<file path="config.mk">
export PLATFORM = ihp-sg13g2
export DESIGN_NAME = delay_pulse_burst_flat
export DESIGN_NICKNAME = d
export VERILOG_FILES = /design/src/rtl/delay_pulse_burst_if.sv /design/src/rtl/delay_pulse_burst.sv /design/src/flat_wrapper.sv
export SDC_FILE = /design/constraint.sdc
export NUM_CORES = 2
export LEC_CHECK = 0
export BUFFER_PORTS_ARGS = -buffer_cell sg13g2_buf_2
export CORE_ASPECT_RATIO = 1.5
export CORE_MARGIN = 24
export CORE_UTILIZATION = 68
export CTS_CLUSTER_DIAMETER = 60
export DETAILED_ROUTE_END_ITERATION = 10
export GPL_ROUTABILITY_DRIVEN = 1
export PLACE_DENSITY = 0.95
export SLEW_MARGIN = 10
export SYNTH_ARGS = -nofsm -noshare
export SYNTH_HDL_FRONTEND = slang
export SYNTH_SLANG_ARGS = --single-unit
</file>
<file path="constraint.sdc">
create_clock -name clk -period 5.7 [get_ports clk]
set_input_delay 0.57 -clock clk [delete_from_list [all_inputs] [get_ports clk]]
set_output_delay 0.57 -clock clk [all_outputs]
set_load 0.01 [all_outputs]
</file>
<file path="src/rtl/delay_pulse_burst_if.sv">
// delay_pulse_burst_if: trigger, programming and status bundle for delay_pulse_burst
// Ports (via modports):
//   t0, abort, clr_overrun      : trigger / control strobes
//   enable, pol                 : per-channel enable and output polarity
//   delay, width, period, count : per-channel programming, channel i at [i*W +: W]
//   pinout, busy, overrun       : per-channel outputs and status
interface delay_pulse_burst_if #(
    parameter int NCH   = 4,
    parameter int WIDTH = 32,
    parameter int CNT_W = 8
);
    logic                   t0;
    logic                   abort;
    logic                   clr_overrun;
    logic [NCH-1:0]         enable;
    logic [NCH-1:0]         pol;
    logic [NCH*WIDTH-1:0]   delay;
    logic [NCH*WIDTH-1:0]   width;
    logic [NCH*WIDTH-1:0]   period;
    logic [NCH*CNT_W-1:0]   count;
    logic [NCH-1:0]         pinout;
    logic [NCH-1:0]         busy;
    logic [NCH-1:0]         overrun;

    modport master (
        output t0, abort, clr_overrun, enable, pol, delay, width, period, count,
        input  pinout, busy, overrun
    );

    modport slave (
        input  t0, abort, clr_overrun, enable, pol, delay, width, period, count,
        output pinout, busy, overrun
    );
endinterface

</file>
<file path="src/rtl/delay_pulse_burst.sv">
// delay_pulse_burst: multi-channel delay/pulse generator with per-channel bursts
// Ports:
//   clk     : system clock
//   reset_n : asynchronous active-low reset
//   bus     : slave side of delay_pulse_burst_if (trigger, programming, outputs)
module delay_pulse_burst #(
    parameter int NCH   = 4,
    parameter int WIDTH = 32,
    parameter int CNT_W = 8
) (
    input  logic               clk,
    input  logic               reset_n,
    delay_pulse_burst_if.slave bus
);
    typedef enum logic [1:0] {IDLE, DELAY, HIGH, LOW} state_t;

    localparam logic [WIDTH:0]   ONE = 1;
    localparam logic [CNT_W-1:0] N1  = 1;

    logic t0_d;
    logic t0_edge;

    assign t0_edge = bus.t0 & ~t0_d;

    always_ff @(posedge clk or negedge reset_n)
        if (!reset_n) t0_d <= 1'b0;
        else          t0_d <= bus.t0;

    for (genvar i = 0; i < NCH; i++) begin : g_ch
        state_t           st, st_n;
        logic [WIDTH:0]   cnt, cnt_n;
        logic [CNT_W-1:0] n, n_n;
        logic [WIDTH:0]   w, pe;
        logic [WIDTH:0]   d_in, w_in, p_in, pe_in, w_e, pe_e;
        logic [CNT_W-1:0] c_in;
        logic             arm, go, po, bz, ov;

        assign d_in  = {1'b0, bus.delay[i*WIDTH +: WIDTH]};
        assign w_in  = {1'b0, bus.width[i*WIDTH +: WIDTH]};
        assign p_in  = {1'b0, bus.period[i*WIDTH +: WIDTH]};
        assign c_in  = bus.count[i*CNT_W +: CNT_W];
        // Guarantee at least one inactive cycle between burst pulses
        assign pe_in = (p_in > w_in) ? p_in : w_in + ONE;
        assign arm   = (st == IDLE) & t0_edge & bus.enable[i] & (c_in != '0) & ~bus.abort;
        // On the arming cycle the shadows are not loaded yet, so use the live inputs
        assign w_e   = arm ? w_in : w;
        assign pe_e  = arm ? pe_in : pe;

        // cnt holds the cycles left in the current state after this one; go marks the
        // start of a pulse, where zero-length DELAY/HIGH phases are skipped
        always_comb begin
            st_n  = st;
            cnt_n = cnt;
            n_n   = n;
            go    = 1'b0;
            case (st)
                IDLE: if (arm) begin
                    st_n  = DELAY;
                    cnt_n = d_in - ONE;
                    n_n   = c_in;
                    go    = (d_in == '0);
                end
                DELAY, LOW: if (cnt == '0) go = 1'b1; else cnt_n = cnt - ONE;
                HIGH: if (cnt != '0) cnt_n = cnt - ONE;
                      else if (n == N1) st_n = IDLE;
                      else begin
                          st_n  = LOW;
                          n_n   = n - N1;
                          cnt_n = pe - w - ONE;
                      end
                default: st_n = IDLE;
            endcase
            if (go) begin
                if (w_e != '0) begin
                    st_n  = HIGH;
                    cnt_n = w_e - ONE;
                end else if (n_n == N1) st_n = IDLE;
                else begin
                    st_n  = LOW;
                    n_n   = n_n - N1;
                    cnt_n = pe_e - ONE;
                end
            end
            if (bus.abort) st_n = IDLE;
        end

        always_ff @(posedge clk or negedge reset_n)
            if (!reset_n) begin
                st  <= IDLE;
                cnt <= '0;
                n   <= '0;
                w   <= '0;
                pe  <= '0;
                po  <= 1'b0;
                bz  <= 1'b0;
                ov  <= 1'b0;
            end else begin
                st  <= st_n;
                cnt <= cnt_n;
                n   <= n_n;
                if (arm) begin
                    w  <= w_in;
                    pe <= pe_in;
                end
                po  <= (st_n == HIGH) ^ bus.pol[i];
                bz  <= st_n != IDLE;
                // Set has priority over clear
                ov  <= (ov & ~bus.clr_overrun) | (t0_edge & (st != IDLE));
            end

        assign bus.pinout[i]  = po;
        assign bus.busy[i]    = bz;
        assign bus.overrun[i] = ov;
    end
endmodule

</file>
<file path="src/flat_wrapper.sv">
// flat-port wrapper written by rule: the top's interface ports become plain ports
module delay_pulse_burst_flat 
#(
    parameter int NCH   = 4,
    parameter int WIDTH = 32,
    parameter int CNT_W = 8
)
  (clk, reset_n, bus_t0, bus_abort, bus_clr_overrun, bus_enable, bus_pol, bus_delay, bus_width, bus_period, bus_count, bus_pinout, bus_busy, bus_overrun);
  delay_pulse_burst_if #(.NCH(NCH), .WIDTH(WIDTH), .CNT_W(CNT_W)) bus_i ();
  input  logic clk;
  input  logic reset_n;
  input wire logic [$bits(bus_i.t0)-1:0] bus_t0;
  input wire logic [$bits(bus_i.abort)-1:0] bus_abort;
  input wire logic [$bits(bus_i.clr_overrun)-1:0] bus_clr_overrun;
  input wire logic [$bits(bus_i.enable)-1:0] bus_enable;
  input wire logic [$bits(bus_i.pol)-1:0] bus_pol;
  input wire logic [$bits(bus_i.delay)-1:0] bus_delay;
  input wire logic [$bits(bus_i.width)-1:0] bus_width;
  input wire logic [$bits(bus_i.period)-1:0] bus_period;
  input wire logic [$bits(bus_i.count)-1:0] bus_count;
  output wire logic [$bits(bus_i.pinout)-1:0] bus_pinout;
  output wire logic [$bits(bus_i.busy)-1:0] bus_busy;
  output wire logic [$bits(bus_i.overrun)-1:0] bus_overrun;
  assign bus_i.t0 = bus_t0;
  assign bus_i.abort = bus_abort;
  assign bus_i.clr_overrun = bus_clr_overrun;
  assign bus_i.enable = bus_enable;
  assign bus_i.pol = bus_pol;
  assign bus_i.delay = bus_delay;
  assign bus_i.width = bus_width;
  assign bus_i.period = bus_period;
  assign bus_i.count = bus_count;
  assign bus_pinout = bus_i.pinout;
  assign bus_busy = bus_i.busy;
  assign bus_overrun = bus_i.overrun;
  delay_pulse_burst #(.NCH(NCH), .WIDTH(WIDTH), .CNT_W(CNT_W)) u_core (.clk(clk), .reset_n(reset_n), .bus(bus_i));
endmodule
</file>
==> impl_metrics.json <==
{
  "status": "finished with violations",
  "violations": "fanout limit",
  "ys_seq_area_share_pct": 25.9,
  "synth_area_um2": 84800,
  "cts_tree": "built",
  "p_sw_mw": 4.42,
  "clk_path_buf_depth": 3,
  "holdBufCountCts": 0,
  "r2r_slack_ns": 1.08,
  "final_layout_size_suffix_gt1_share_pct": 9.75,
  "synth_cells": 6651,
  "portBuffers": 440,
  "p_leak_nw": 2930,
  "holdCritStartpoint": "u_core.g_ch[0].ov",
  "tap_cells": 0,
  "crit_type": "input pin to register",
  "drt_wl_total_mm": 215,
  "tns_ns": 0,
  "avgSynthCellArea_um2": 12.8,
  "routedWlPerCell_um": 33.2,
  "io-pin-count": 441,
  "seqPwrFrac_pct": 42.4,
  "fin_crit_ns": 4.74,
  "p_comb_share_pct": 33.7,
  "globalRouteTotalUtil_pct": 16.7,
  "cap_violations": 0,
  "via_per_inst": 7.65,
  "cp.arrival_ns": 4.94,
  "drv_fanout": 1,
  "rsz0062_at_grt": "false",
  "min_to": "u_core.g_ch[0].ov",
  "r2r_end": "u_core.g_ch[1].cnt[0]",
  "critPathCaptureType": "register",
  "cts-root-buf": "buf_16",
  "gp_congestion": 0.600,
  "htreeDepth": 4,
  "netSwitchingFraction_pct": 32.0,
  "path_clk_slew_ns": 0.03,
  "p_clk_share_pct": 23.8,
  "num_rows": 113,
  "cts_resized": 0,
  "final_cells": 6482,
  "yosys_warnings": 1,
  "cp-startpoint": "bus_t0",
  "numPlacedInstances": 6390,
  "clk_latency_ns": 0.33,
  "synth_fp_nets": 7080,
  "syn_to_final_growth_pct": 1.89,
  "p_int_mw": 9.41,
  "die_w_um": 336,
  "setup_viol": 0,
  "timing_hold_violations_final": 0,
  "power_density_nw_per_um2": 160,
  "worst_pin_slew_ns": 1.05,
  "vdd_drop_max_uv": 2850,
  "grt_pass1_wl_mm": 320,
  "dpl.hpwl_mm": 170,
  "grt_pass1_vias": 44100,
  "synth_seq_cells": 449,
  "drt-pass1-iter-count": 5,
  "core-area_um2": 123000,
  "period_share_pct": 83.2,
  "dieArea_um2": 162000,
  "ant_nets": 0,
  "reg2regPathDepth": 19,
  "fmax_mhz": 211,
  "metal2Wirelength_mm": 98.9,
  "cts_setup_buffers": 0,
  "grt-ovfl-total": 0,
  "nets": 6899,
  "wl_metal4_mm": 34.3,
  "die_y_um": 481,
  "worstPathRequired_ns": 5.89,
  "grt_max_degree": 17,
  "hp-class": "register to register",
  "ys_types": 40,
  "drcViolationCount": 0,
  "start_kind": "input pin",
  "drv_slew": 0,
  "finClkSkew_ns": 0.00917,
  "clkSinkCount": 449,
  "routed-wl-metal3_mm": 81.0,
  "initial_core_util_pct": 69.0,
  "cts_inserted_buffers": 78,
  "num_antenna_cells": 0,
  "crit_path_max_fanout": 8,
  "holdPathStages": 2,
  "r2r_start": "u_core.t0_d",
  "vias": 49600,
  "drtIter0Drc": 5735,
  "max_slew_margin_pct": 58.2,
  "antenna_found_initial": 0
}
[power groups by stage]
stage | Clock [mW] | Sequential (mW) | Combinational [mW]
after floorplan | 0 | 5.44 | 3.96
final | 3.30 | 5.87 | 4.66
after detailed placement | 0 | 5.85 | 4.42
after global routing | 3.40 | 5.93 | 5.00
after CTS | 3.27 | 5.84 | 4.53
after global placement | 0 | 5.81 | 4.27
[routing by layer]
layer / up-vias / part of all wire [%] / GRT usage (%)
Metal5: - / 0.35 / 0.108
Metal4: 94 / 16 / 3.57
Metal3: 4521 / 38 / 21.7
Metal2: 22700 / 46 / 43.9
Metal1: 22200 / - / -
[registers in the layout, indices dropped and copies added, names as in the netlist]
| register | cells |
|---|---|
| u_core.g_ch.st | 8 |
| u_core.g_ch.w | 132 |
| u_core.g_ch.cnt | 132 |
| u_core.g_ch.pe | 132 |
| u_core.t0_d | 1 |
| u_core.g_ch.po | 4 |
| u_core.g_ch.n | 32 |
| u_core.g_ch.ov | 4 |
| u_core.g_ch.bz | 4 |
[cell type report]
cell class | count | area (um2)
clock buffer | 87 | 3900
clock inverter | 5 | 39.9
fill | 5302 | 36600
inverter | 298 | 1620
multi-input combinational | 4854 | 52400
sequential | 449 | 22000
timing repair buffer | 789 | 6530
[worst max-delay path by stage]
stage / endpoint / slack (ns) / cells past startpoint
after floorplan: u_core.g_ch[2].cnt[32] / 2.15 / 24
after global placement: u_core.g_ch[1].cnt[20] / 1.03 / 20
after detailed placement: u_core.g_ch[1].cnt[20] / 0.81 / 20
after CTS: u_core.g_ch[1].cnt[0] / 1.10 / 20
after global routing: u_core.g_ch[1].cnt[20] / 0.72 / 20
final: u_core.g_ch[1].cnt[0] / 0.96 / 20
[synth_stat cells, drive strengths merged]
cell type | n | share of area [%]
nand2 | 524 | 4.5
o21ai | 587 | 6.3
xor2 | 253 | 4.3
a22oi | 171 | 2.2
a21o | 87 | 1.3
mux2 | 235 | 5.0
nand4 | 77 | 0.99
nor2 | 445 | 3.8
and4 | 26 | 0.44
buf | 1050 | 10
a21oi | 307 | 3.3
inv | 298 | 1.9
nand3 | 155 | 1.7
and3 | 25 | 0.37
nor3 | 236 | 2.7
nor4 | 160 | 2.6
a221oi | 205 | 3.5
and2 | 94 | 1.0
or4 | 43 | 0.74
nor2b | 205 | 2.2
or3 | 49 | 0.73
dfrbpq | 449 | 26
or2 | 96 | 1.0
nand3b | 43 | 0.64
nand2b | 308 | 3.3
xnor2 | 523 | 8.9
[cell families after synthesis]
family          Yosys count  share of synthesized area, %
compound gates         1357                          16.6
buf+inv                1348                          12.4
xor+xnor                776                          13.3
mux                     235                          5.03
simple gates           2486                          26.8
flops                   449                          25.9
[critical path: stages]
cell      delay, ns
buf_2          0.06
nand2b_1       0.30
or4_1          0.36
nor2_1         0.36
buf_2          0.25
nand3b_1       0.11
a221oi_1       0.18
nand4_1        0.36
nor4_2         0.27
nand4_1        0.31
nor4_2         0.25
nand3b_1       0.24
nor3_2         0.25
nand2_1        0.23
buf_1          0.20
buf_1          0.20
buf_1          0.18
inv_1          0.08
a21o_1         0.12
a22oi_1        0.06
[stage by stage]
stage | util, % | cell area, um2 | hold slack [ns] | setup WS (ns) | power (mW)
2_1_floorplan | - | 84800 | 0.265 | 2.15 | 9.40
3_3_place_gp | 67.1 | 82500 | 0.279 | 1.03 | 10.1
3_5_place_dp | 67.1 | 82500 | 0.294 | 0.806 | 10.3
4_1_cts | 70.3 | 86400 | 0.259 | 1.10 | 13.6
5_1_grt | 70.3 | 86400 | 0.254 | 0.718 | 14.3
6_report | 70.3 | 86400 | 0.301 | 0.957 | 13.8
[layout by cell type (no fill, tap or decap), types with 118 or more instances in the layout]
master / Yosys / final
inv_1: 297 / 299
nor2_1: 435 / 435
mux2_1: 235 / 235
xnor2_1: 523 / 523
nor3_1: 214 / 214
a221oi_1: 205 / 205
a21oi_1: 302 / 302
nand3_1: 155 / 155
xor2_1: 253 / 253
nor2b_1: 201 / 201
buf_2: 169 / 444
nand2_1: 519 / 519
o21ai_1: 587 / 587
nor4_1: 118 / 118
a22oi_1: 171 / 171
dfrbpq_1: 449 / 449
nand2b_1: 303 / 303
buf_1: 777 / 345
Power figures use the tool's default switching activity.
